--- config.mk ---
export PLATFORM = asap7
export DESIGN_NAME = alu
export DESIGN_NICKNAME = d
export VERILOG_FILES = /design/src/rtl/alu_pkg.sv /design/src/rtl/alu_shifter.sv /design/src/rtl/alu.sv
export SDC_FILE = /design/constraint.sdc
export NUM_CORES = 1
export LEC_CHECK = 0
export ABC_CLOCK_PERIOD_IN_PS = 790
export BUFFER_PORTS_ARGS = -buffer_cell BUFx2_ASAP7_75t_R
export CELL_PAD_IN_SITES_DETAIL_PLACEMENT = 1
export CELL_PAD_IN_SITES_GLOBAL_PLACEMENT = 1
export CORE_MARGIN = 1.2
export CORE_UTILIZATION = 25
export CORNER = TC
export CTS_BUF_LIST = BUFx8_ASAP7_75t_R BUFx16f_ASAP7_75t_R
export CTS_CLUSTER_SIZE = 30
export DETAILED_ROUTE_END_ITERATION = 7
export GPL_TIMING_DRIVEN = 0
export PLACE_DENSITY_LB_ADDON = 0.1
export SYNTH_ARGS = -nofsm -noshare
export SYNTH_HDL_FRONTEND = slang
export SYNTH_HIERARCHICAL = 1
export SYNTH_MINIMUM_KEEP_SIZE = 0
export SYNTH_SLANG_ARGS = --single-unit
--- constraint.sdc ---
# times in ps, capacitances in fF
create_clock -name clk -period 790 [get_ports clk]
set_clock_uncertainty 5 [all_clocks]
set_input_delay 79 -clock clk [delete_from_list [all_inputs] [get_ports clk]]
set_output_delay 79 -clock clk [all_outputs]
set_load 1 [all_outputs]
--- src/rtl/alu_pkg.sv ---
// Shared definitions for the RV32 integer ALU: opcode encoding and default width.
package alu_pkg;

  localparam int unsigned ALU_WIDTH_DEFAULT = 32;

  typedef enum logic [3:0] {
    ALU_ADD   = 4'b0000,
    ALU_SUB   = 4'b0001,
    ALU_SLL   = 4'b0010,
    ALU_SLT   = 4'b0011,
    ALU_SLTU  = 4'b0100,
    ALU_XOR   = 4'b0101,
    ALU_SRL   = 4'b0110,
    ALU_SRA   = 4'b0111,
    ALU_OR    = 4'b1000,
    ALU_AND   = 4'b1001,
    ALU_PASSB = 4'b1010,
    ALU_PASSA = 4'b1011,
    ALU_SEQ   = 4'b1100,
    ALU_SNE   = 4'b1101,
    ALU_SGE   = 4'b1110,
    ALU_SGEU  = 4'b1111
  } alu_op_e;

endpackage

--- src/rtl/alu_shifter.sv ---
// Combinational log2 barrel shifter for SLL/SRL/SRA.
// Left shifts reuse the right-shift stages by bit-reversing data in and out.
module alu_shifter #(
  parameter int unsigned WIDTH = 32
) (
  input  logic [WIDTH-1:0]         i_data,
  input  logic [$clog2(WIDTH)-1:0] i_shamt,
  input  logic                     i_dir,    // 0: left, 1: right
  input  logic                     i_arith,  // sign-fill on right shift
  output logic [WIDTH-1:0]         o_data
);

  localparam int unsigned SH = $clog2(WIDTH);

  logic [WIDTH-1:0] w_rev_in;
  logic [WIDTH-1:0] w_rev_out;
  logic [WIDTH-1:0] w_in;
  logic             w_fill;
  logic [WIDTH-1:0] w_stage [SH+1];

  // Bit-reverse the input so a left shift becomes a right shift.
  always_comb begin
    w_rev_in = '0;
    for (int unsigned i = 0; i < WIDTH; i++) begin
      w_rev_in[i] = i_data[WIDTH-1-i];
    end
  end

  assign w_in       = i_dir ? i_data : w_rev_in;
  assign w_fill     = i_dir & i_arith & i_data[WIDTH-1];
  assign w_stage[0] = w_in;

  genvar k;
  for (k = 0; k < SH; k++) begin : g_stage
    localparam int unsigned STEP = 1 << k;
    assign w_stage[k+1] = i_shamt[k] ? {{STEP{w_fill}}, w_stage[k][WIDTH-1:STEP]}
                                     : w_stage[k];
  end

  // Undo the reversal for left shifts.
  always_comb begin
    w_rev_out = '0;
    for (int unsigned i = 0; i < WIDTH; i++) begin
      w_rev_out[i] = w_stage[SH][WIDTH-1-i];
    end
  end

  assign o_data = i_dir ? w_stage[SH] : w_rev_out;

endmodule

--- src/rtl/alu.sv ---
// RV32 integer ALU: 16 operations, registered result, one-cycle latency.
// Optional registered status flags when ALU_FLAGS_EN is defined.
module alu
  import alu_pkg::*;
#(
  parameter int unsigned WIDTH = ALU_WIDTH_DEFAULT
) (
  input  logic             clk,
  input  logic             rst_n,
  input  logic [WIDTH-1:0] in_a,
  input  logic [WIDTH-1:0] in_b,
  input  logic [3:0]       alu_select,
  output logic [WIDTH-1:0] result
`ifdef ALU_FLAGS_EN
  ,
  output logic             flag_zero,
  output logic             flag_neg,
  output logic             flag_carry,
  output logic             flag_ovf
`endif
);

  localparam int unsigned SH = $clog2(WIDTH);

  alu_op_e          w_op;
  logic             w_sub;
  logic [WIDTH-1:0] w_b_eff;
  logic [WIDTH-1:0] w_sum;
  logic             w_cout;
  logic             w_ovf;
  logic             w_slt;
  logic             w_sltu;
  logic             w_eq;
  logic [WIDTH-1:0] w_shift;
  logic             w_shift_dir;
  logic             w_shift_arith;
  logic [WIDTH-1:0] w_next;

  assign w_op = alu_op_e'(alu_select);

  // Single adder: every op other than ADD uses it as a subtractor (a + ~b + 1),
  // so the comparisons fall out of the same carry and overflow terms.
  assign w_sub   = (w_op != ALU_ADD);
  assign w_b_eff = w_sub ? ~in_b : in_b;
  assign {w_cout, w_sum} = {1'b0, in_a} + {1'b0, w_b_eff} + {{WIDTH{1'b0}}, w_sub};
  assign w_ovf   = (in_a[WIDTH-1] == w_b_eff[WIDTH-1]) && (w_sum[WIDTH-1] != in_a[WIDTH-1]);
  assign w_slt   = w_sum[WIDTH-1] ^ w_ovf;
  assign w_sltu  = ~w_cout;
  assign w_eq    = (in_a == in_b);

  assign w_shift_dir   = (w_op == ALU_SRL) || (w_op == ALU_SRA);
  assign w_shift_arith = (w_op == ALU_SRA);

  alu_shifter #(
    .WIDTH (WIDTH)
  ) u_shifter (
    .i_data  (in_a),
    .i_shamt (in_b[SH-1:0]),
    .i_dir   (w_shift_dir),
    .i_arith (w_shift_arith),
    .o_data  (w_shift)
  );

  // Opcode mux selecting the next registered result.
  always_comb begin
    w_next = '0;
    case (w_op)
      ALU_ADD,
      ALU_SUB:   w_next = w_sum;
      ALU_SLL,
      ALU_SRL,
      ALU_SRA:   w_next = w_shift;
      ALU_SLT:   w_next = {{(WIDTH-1){1'b0}}, w_slt};
      ALU_SLTU:  w_next = {{(WIDTH-1){1'b0}}, w_sltu};
      ALU_XOR:   w_next = in_a ^ in_b;
      ALU_OR:    w_next = in_a | in_b;
      ALU_AND:   w_next = in_a & in_b;
      ALU_PASSB: w_next = in_b;
      ALU_PASSA: w_next = in_a;
      ALU_SEQ:   w_next = {{(WIDTH-1){1'b0}}, w_eq};
      ALU_SNE:   w_next = {{(WIDTH-1){1'b0}}, ~w_eq};
      ALU_SGE:   w_next = {{(WIDTH-1){1'b0}}, ~w_slt};
      ALU_SGEU:  w_next = {{(WIDTH-1){1'b0}}, ~w_sltu};
      default:   w_next = '0;
    endcase
  end

  // Result register, cleared asynchronously.
  always_ff @(posedge clk or negedge rst_n) begin
    if (!rst_n) begin
      result <= '0;
    end else begin
      result <= w_next;
    end
  end

`ifdef ALU_FLAGS_EN
  logic w_is_addsub;

  assign w_is_addsub = (w_op == ALU_ADD) || (w_op == ALU_SUB);

  // Status flags registered alongside the result.
  always_ff @(posedge clk or negedge rst_n) begin
    if (!rst_n) begin
      flag_zero  <= 1'b0;
      flag_neg   <= 1'b0;
      flag_carry <= 1'b0;
      flag_ovf   <= 1'b0;
    end else begin
      flag_zero  <= (w_next == '0);
      flag_neg   <= w_next[WIDTH-1];
      flag_carry <= w_is_addsub & w_cout;
      flag_ovf   <= w_is_addsub & w_ovf;
    end
  end
`endif

endmodule

==> impl_metrics.toml, run 1 <==
[floorplan]
initial_utilization_pct = 25.2
io_pins = 102
rows = 90
core_um2 = 593
die_x_um = 26.9
die_h_um = 26.9
die-area_um2 = 722

[sta]
fmax_mhz = 1320
slew_violations = 0
whs_ps = 47.7
rsz0062_at_grt = "no"
fin_ws_ps = 33.6
tightest_slew_ps = 153
final.min_clock_period_ps = 756
hold_violations = 0
finalSetupTns_ps = 0
max_slew_margin_pct = 52.1
setup_viol_count_final = 0
period_share_pct = 95.7

[final_layout]
layout_common_cells = "BUFx2 (170), AO21x1 (168), INVx1 (130)"
top_regs = "result: 32 flops"
finalNetCount = 1546
syn_to_final_growth_pct = 10.1
mostFrequentLayoutCell = "BUFx2"
final_cell_area_um2 = 165
fillers = 3377
largest_register_ff_count = 32
top_register = "result"
drive_gt1_share_pct = 45.0
instances_no_fill = 1656
diodes = 0

[detailed_routing]
dr_wl_m4_um = 451
dr.pass1.iters = 5
viasPerCell = 8.78
route.m3.wl_um = 3150
wl_um = 6570
ant_nets = 0
drc_errors = 0
drt-m2-wl_um = 2810
drt-initial-drc-count = 375
dr_total_vias = 14500
avgRoutedWirePerCell_um = 3.96

[clock_tree]
cts-resized-gates = 0
clk_pin_slew_worst_paths_ps = 16
clock_sinks = 32
htree_levels = 2
cts_root_buffer = "BUFx8"
clockBufferDepth = 2
cts_tree = "done"
numCtsBuffers = 5

[synthesis]
synth_top_cell_by_area = "AO21x1"
synthXorXnorAreaFrac_pct = 13.8
ys_types = 48
ys_seq_area_share_pct = 8.11
ys_warn_count = 33
syn_area_um2 = 150
synthArstFlopShare_pct = 100
synth-simple-area-share_pct = 23.8
synth_compound_area_share_pct = 44.1
yosys.area.top_type_share_pct = 9.82
avgSynthCellArea_um2 = 0.112
synth.ff_latch_count = 32
synth-main-ff-cell = "DFFASRHQNx1"
synth_area_leaders = "AO21x1 (9.8%), XNOR2x2 (9.4%), DFFASRHQNx1 (8.1%)"
synth_comb_area_leader = "compound AO/OA/AOI/OAI gates"
synth-adder-area-share_pct = 0.750
syn_inst = 1340

[pwr]
power_density_mw_per_mm2 = 2190
intPower_mw = 0.199
clkPwrFrac_pct = 14.1
switching_share_pct = 44.9
sequentialPowerShare_pct = 12.4
vdd_drop_max_mv = 0.645
comb_power_share_pct = 73.5
power_leakage_nw = 124
p_switching_mw = 0.162

[place]
place_inst = 1647
dp_slack_ps = -28.5
numPortBuffers = 96
globalplace.congestion = 0.618
post_dp_cell_area_um2 = 163
post-dp-hpwl_um = 5420

[critical_path]
endpoint_kind = "flip-flop"
critical_path_class = "in -> reg"
startpoint_type = "input port"
arrival_ps = 784
cp.required_ps = 818
crit_fanout = 10

[global_route]
grt_max_degree = 33
overflow = 0
grt_pass1_wl_um = 8940
grt_use_total_pct = 10.5
grt_pass1_vias = 12600

[flow_run]
cap_viol_max_count = 0

[min_path]
hold_class = "in -> async"

[outcome]
status = "complete, no violations"
[how the worst max path moves through the flow]
stage	slack (ps)	startpoint	cells past startpoint	endpoint
after floorplan	118	alu_select[1]	18	result[0]$_DFF_PN0_
after global placement	-34	alu_select[1]	19	result[0]$_DFF_PN0_
after detailed placement	-28	alu_select[1]	19	result[28]$_DFF_PN0_
after CTS	27	alu_select[1]	19	result[0]$_DFF_PN0_
after global routing	17	alu_select[1]	19	result[26]$_DFF_PN0_
final	34	alu_select[1]	19	result[26]$_DFF_PN0_
[synth_stat cells (31+ instances only)]
library cell and instances:
XOR2x2 41, NAND2x1 68, AND2x2 88, XNOR2x2 88, AND3x1 48, NOR2x1 83
INVx1 130, OA21x2 46, OA211x2 96, OR3x1 31, AO21x1 168, AO221x1 55
DFFASRHQNx1 32, OR2x2 39, BUFx2 74
[per-stage QoR]
step                      utilization [%]  power [mW]
final                                27.8       0.361
after global routing                 27.8       0.375
after CTS                            27.7       0.362
after detailed placement             27.5       0.309
after global placement               27.5       0.309
after floorplan                         -       0.249
[layer usage]
layer  part of all wire (%)  up-vias  track usage [%]
M4                      6.9      118             2.13
M5                      2.4        0             1.70
M6                        0        0                0
M7                        0        -                0
M3                       48      871             21.5
M2                       43     8416             25.3
M1                        -     5135                -
[area by class of cell]
type	count	area (um2)	area share (%)
Buffer	99	8.19	4.98
Timing Repair Buffer	97	7.14	4.34
Tap cell	180	5.25	3.19
Inverter	132	5.80	3.52
Sequential cell	32	12.1	7.37
Clock buffer	7	1.22	0.744
Multi-Input combinational cell	1076	123	75.0
Clock inverter	1	0.0729	0.0443
Tie cell	32	1.40	0.850
[critical path, stage by stage]
cell and delay (ps):
BUFx2 21, OR4x1 48, BUFx3 36, BUFx4f 38, BUFx3 39, BUFx2 45
BUFx2 52, XOR2x2 47, FAx1 36, NAND2x1 28, MAJx2 33, AND4x1 40
OA211x2 38, AO221x1 50, AO211x2 48, NAND2x1 11, OA21x2 25, XOR2x2 32
AO21x1 18
[power by group through the flow]
stage	logic [mW]	clock network, mW	registers [mW]
2_1_floorplan	0.203	0	0.0455
3_3_place_gp	0.264	0	0.0457
3_5_place_dp	0.263	0	0.0458
4_1_cts	0.264	0.0528	0.0449
5_1_grt	0.275	0.0549	0.0451
6_report	0.265	0.0507	0.0449
[kinds of logic (layout without fill, tap and decap cells)]
kind of cell / count (synthesis) / in the layout
XOR/XNOR: 129 / 129
other: 1 / 32
flip-flops: 32 / 32
adder cells (fa/ha/maj): 8 / 8
AO/OA/AOI/OAI: 543 / 543
buffers and inverters: 231 / 336
AND/OR/NAND/NOR: 396 / 396
[timing repair]
action / in CTS / in global routing
hold buffers: 0 / 0
endpoints found under the setup margin: 0 / 1
setup buffers: 0 / 1
No activity file was read; power rests on OpenSTA's default activity.
==> run 2: changes to the inputs <==
- GPL_TIMING_DRIVEN: 0 -> unset
- SKIP_CTS_REPAIR_TIMING: unset -> 1
==> impl_metrics.toml, run 2 (same netlist as run 1, synthesis figures left out) <==
[global_route]
grt_use_total_pct = 9.52
grt_pass1_vias = 12300
overflow = 0
grt_max_degree = 120
grt_pass1_wl_um = 8330

[clock_tree]
cts_tree = "done"
clock_sinks = 32
clockBufferDepth = 2
numCtsBuffers = 5
cts_root_buffer = "BUFx8"
htree_levels = 2
clk_pin_slew_worst_paths_ps = 16

[pwr]
switching_share_pct = 45.2
power_density_mw_per_mm2 = 2240
power_leakage_nw = 115
p_total_mw = 0.353
sequentialPowerShare_pct = 13.0
vdd_drop_max_mv = 0.805
intPower_mw = 0.193
clkPwrFrac_pct = 14.6
comb_power_share_pct = 72.4
p_switching_mw = 0.160

[floorplan]
die-area_um2 = 722
die_h_um = 26.9
die_x_um = 26.9
initial_utilization_pct = 25.2
rows = 90
core_um2 = 593
io_pins = 102

[sta]
rsz0062_at_grt = "no"
max_slew_margin_pct = 1.95
setup_viol_count_final = 0
hold_violations = 0
finalSetupTns_ps = 0
period_share_pct = 74.9
fin_ws_ps = 198
tightest_slew_ps = 314
final.min_clock_period_ps = 592
fmax_mhz = 1690
slew_violations = 0

[final_layout]
largest_register_ff_count = 32
top_register = "result"
final_cell_area_um2 = 158
top_regs = "result: 32 flops"
diodes = 0
finalNetCount = 1460
mostFrequentLayoutCell = "AO21x1"
drive_gt1_share_pct = 41.5
layout_common_cells = "AO21x1 (168), INVx1 (130), BUFx2 (100)"
syn_to_final_growth_pct = 5.37

[detailed_routing]
wl_um = 5990
ant_nets = 0
avgRoutedWirePerCell_um = 3.82
route.m3.wl_um = 2880
drc_errors = 0
dr_total_vias = 13900
drt-m2-wl_um = 2640
dr.pass1.iters = 4
viasPerCell = 8.88
drt-initial-drc-count = 543
dr_wl_m4_um = 368

[flow_run]
cap_viol_max_count = 0

[critical_path]
endpoint_kind = "flip-flop"
cp.required_ps = 817
startpoint_type = "input port"
critical_path_class = "in -> reg"
arrival_ps = 619
crit_fanout = 119

[place]
dp_slack_ps = 174
numPortBuffers = 101
post_dp_cell_area_um2 = 156
globalplace.congestion = 0.589
post-dp-hpwl_um = 4610

[outcome]
status = "complete, no violations"

[min_path]
hold_class = "in -> async"
## run 2: cell count changes in the layout (fill, tap and decap cells not counted), sizes merged
cell  before  now
BUF      203  117
INV      133  132
## run 2: layout make-up
class / instances / area [um2]
multi-input cells: 1076 / 123
clock buffers: 7 / 1.22
flip-flops and latches: 32 / 12.1
fillers: 3282 / 435
tie cells: 32 / 1.40
inverters: 132 / 5.80
repair buffers: 110 / 8.40
well taps: 180 / 5.25
## run 2: power groups by stage
stage | Clock [mW] | Combinational, mW | Sequential (mW)
after global routing | 0.0546 | 0.267 | 0.0461
after global placement | 0 | 0.255 | 0.0469
after floorplan | 0 | 0.203 | 0.0455
final | 0.0516 | 0.255 | 0.0458
after detailed placement | 0 | 0.255 | 0.0468
after CTS | 0.0528 | 0.255 | 0.0460
## run 2: worst max-delay path by stage
stage,from,end,depth (start not counted)
2_1_floorplan,alu_select[1],result[0]$_DFF_PN0_,18
3_3_place_gp,alu_select[3],result[0]$_DFF_PN0_,14
3_5_place_dp,alu_select[3],result[0]$_DFF_PN0_,14
4_1_cts,alu_select[3],result[0]$_DFF_PN0_,14
5_1_grt,alu_select[3],result[0]$_DFF_PN0_,14
6_report,alu_select[1],result[0]$_DFF_PN0_,13
## run 2: stage by stage
stage / utilization (%) / hold slack (ps) / std cells
2_1_floorplan: - / 52.8 / 1371
3_3_place_gp: 26.4 / 114 / 1562
3_5_place_dp: 26.4 / 116 / 1562
4_1_cts: 26.6 / 57.1 / 1569
5_1_grt: 26.6 / 59.8 / 1569
6_report: 26.6 / 53.8 / 1569
## run 2: per-layer routing
| layer | track usage [%] | vias up | part of all wire [%] |
|---|---|---|---|
| M1 | - | 4962 | - |
| M2 | 23.5 | 8210 | 44 |
| M3 | 19.3 | 687 | 48 |
| M4 | 1.84 | 74 | 6.1 |
| M5 | 1.28 | 0 | 1.7 |
| M6 | 0 | 0 | 0 |
| M7 | 0 | - | 0 |
## run 2: critical path, cell delays in order
cell and delay [ps]:
BUFx2 30, OR4x1 51, BUFx10 39, OR2x2 62, OA211x2 37, AO21x1 22, AO32x1 37, AND2x2 25
MAJx2 28, NOR2x1 19, MAJx2 33, AND5x1 41, OR5x1 21
==> run 3: changes to the inputs <==
- ABC_AREA: unset -> 1
- ABC_CLOCK_PERIOD_IN_PS: 790 -> 610
- clock period: 790 -> 610 ps (I/O delays scaled with it)
==> impl_metrics.toml, run 3 <==
[pwr]
p_total_mw = 0.436
power_leakage_nw = 124
power_density_mw_per_mm2 = 2500
vdd_drop_max_mv = 0.762

[critical_path]
worstSetupEndpoint = "result[0]$_DFF_PN0_"
crit_fanout = 33
cp.required_ps = 648
crit_start = "alu_select[3]"
endpoint_kind = "flip-flop"
critical_path_class = "in -> reg"
arrival_ps = 559
startpoint_type = "input port"

[synthesis]
yosysMostFrequentCell = "AOI21x1"
synth_top_cell_by_area = "AOI21x1"
syn_area_um2 = 164
ys_seq_area_share_pct = 7.41
synth.ff_latch_count = 32
avgSynthCellArea_um2 = 0.108
syn_inst = 1509
ys_warn_count = 33
synth_common_cells = "AOI21x1 (280), OAI21x1 (263), INVx1 (188)"
synthArstFlopShare_pct = 100
ys_types = 40
synth_area_leaders = "AOI21x1 (20%), OAI21x1 (19%), NAND2x1 (8.8%)"
yosys.area.top_type_share_pct = 19.9
synth-main-ff-cell = "DFFASRHQNx1"

[final_layout]
finalNetCount = 1652
final_cell_area_um2 = 174
syn_to_final_growth_pct = 6.35
fillers = 3723
instances_no_fill = 1818
top_regs = "result: 32 flops"
layout_common_cells = "AOI21x1 (280), OAI21x1 (263), INVx1 (187)"
top_register = "result"
fin_util_pct = 26.9
diodes = 0
largest_register_ff_count = 32
drive_gt1_share_pct = 18.0
mostFrequentLayoutCell = "AOI21x1"

[global_route]
grt_use_total_pct = 8.36
overflow = 0
grt_pass1_vias = 12700
grt_pass1_wl_um = 8020
grt_max_degree = 38

[floorplan]
die_h_um = 28.0
rows = 94
die_x_um = 28.0
die-area_um2 = 783
io_pins = 102
initial_utilization_pct = 25.3
core_um2 = 648

[place]
post-dp-hpwl_um = 4670
post_dp_cell_area_um2 = 173
globalplace.congestion = 0.563
numPortBuffers = 101
place_inst = 1810

[sta]
tightest_slew_ps = 183
finalSetupTns_ps = 0
setup_viol_count_final = 0
slew_violations = 0
period_share_pct = 85.4
final.min_clock_period_ps = 521
fmax_mhz = 1920
max_slew_margin_pct = 42.8
rsz0062_at_grt = "no"
hold_violations = 0

[detailed_routing]
dr.pass1.iters = 4
drt-initial-drc-count = 159
drc_errors = 0
ant_nets = 0
dr_total_vias = 13500
viasPerCell = 7.42
avgRoutedWirePerCell_um = 3.03
route.m3.wl_um = 2800
wl_um = 5510
drt-m2-wl_um = 2360
dr_wl_m4_um = 257

[outcome]
status = "complete, no violations"

[min_path]
hold_class = "in -> async"

[clock_tree]
cts_tree = "done"
numCtsBuffers = 5
clock_sinks = 32
clockBufferDepth = 2
clk_pin_slew_worst_paths_ps = 16
htree_levels = 2
cts_root_buffer = "BUFx8"

[flow_run]
cap_viol_max_count = 0
==> run 3: cell count changes in the layout (fill, tap and decap cells not counted), sizes merged, moves of 33 or more <==
cell / before / now
AO221: 55 / 22
AND2: 88 / 31
AND3: 48 / 5
NAND2: 68 / 181
OAI21: 23 / 263
AO21: 168 / 121
OR2: 39 / 1
XNOR2: 88 / 18
NAND3: 2 / 62
INV: 132 / 194
AOI21: 25 / 280
OA211: 96 / 1
==> run 3: how the worst min path moves through the flow <==
stage                                       to  slack, ps   from
final                     result[15]$_DFF_PN0_         30  rst_n
after global placement    result[14]$_DFF_PN0_         90  rst_n
after global routing      result[14]$_DFF_PN0_         33  rst_n
after CTS                 result[14]$_DFF_PN0_         30  rst_n
after floorplan            result[0]$_DFF_PN0_         35  rst_n
after detailed placement  result[14]$_DFF_PN0_         90  rst_n
==> run 3: critical path: stages <==
cell     delay (ps)
BUFx2            17
INVx1            18
NAND2x1          27
NOR2x1           31
BUFx6f           38
NAND2x1          52
AOI21x1          25
OAI21x1          27
AOI21x1          21
OAI21x1          29
AOI21x1          15
NOR2x1           23
OAI21x1          15
AO21x1           24
AO221x1          34
AOI21x1          16
OAI21x1          14
NOR2x1           15
NAND3x1          10
==> run 3: kinds of logic after synthesis <==
kind of cell | synth area share (%)
compound gates | 49.7
simple gates | 24.7
buf+inv | 11.4
xor+xnor | 6.59
flops | 7.41
fa+ha+maj | 0.205
other cells | 0.0267
==> run 3: metrics by stage <==
stage | worst slack, ps | hold slack, ps
floorplan | 162 | 34.8
global placement | 66.2 | 89.7
detailed placement | 65.7 | 89.7
CTS | 120 | 30.4
global route | 76.4 | 33.4
finish | 89.3 | 29.7
==> run 3: area by class of cell <==
type                            count  area (um2)  area share [%]
Multi-Input combinational cell   1181         133            76.4
Sequential cell                    32        12.1            6.97
Timing Repair Buffer              137        11.1            6.37
Inverter                          192        8.50            4.88
Tap cell                          236        6.88            3.95
Tie cell                           32        1.40           0.804
Clock buffer                        6        1.05           0.603
Clock inverter                      2       0.117          0.0670
==> run 3: routing by layer <==
layer / vias to the layer above / share of wire [%] / global-route usage (%)
M4: 61 / 4.7 / 1.36
M7: - / 0 / 0
M6: 0 / 0 / 0
M2: 7804 / 43 / 19.7
M1: 5209 / - / -
M3: 414 / 51 / 17.9
M5: 2 / 1.5 / 1.12
==> run 3: power by group <==
part           leakage, nW  internal, mW  switching, mW  total [mW]
Sequential            5.05        0.0540        0.00246      0.0565
Combinational          118         0.114          0.205       0.319
Clock                 1.53        0.0341         0.0258      0.0599
Total                  124         0.203          0.233       0.436
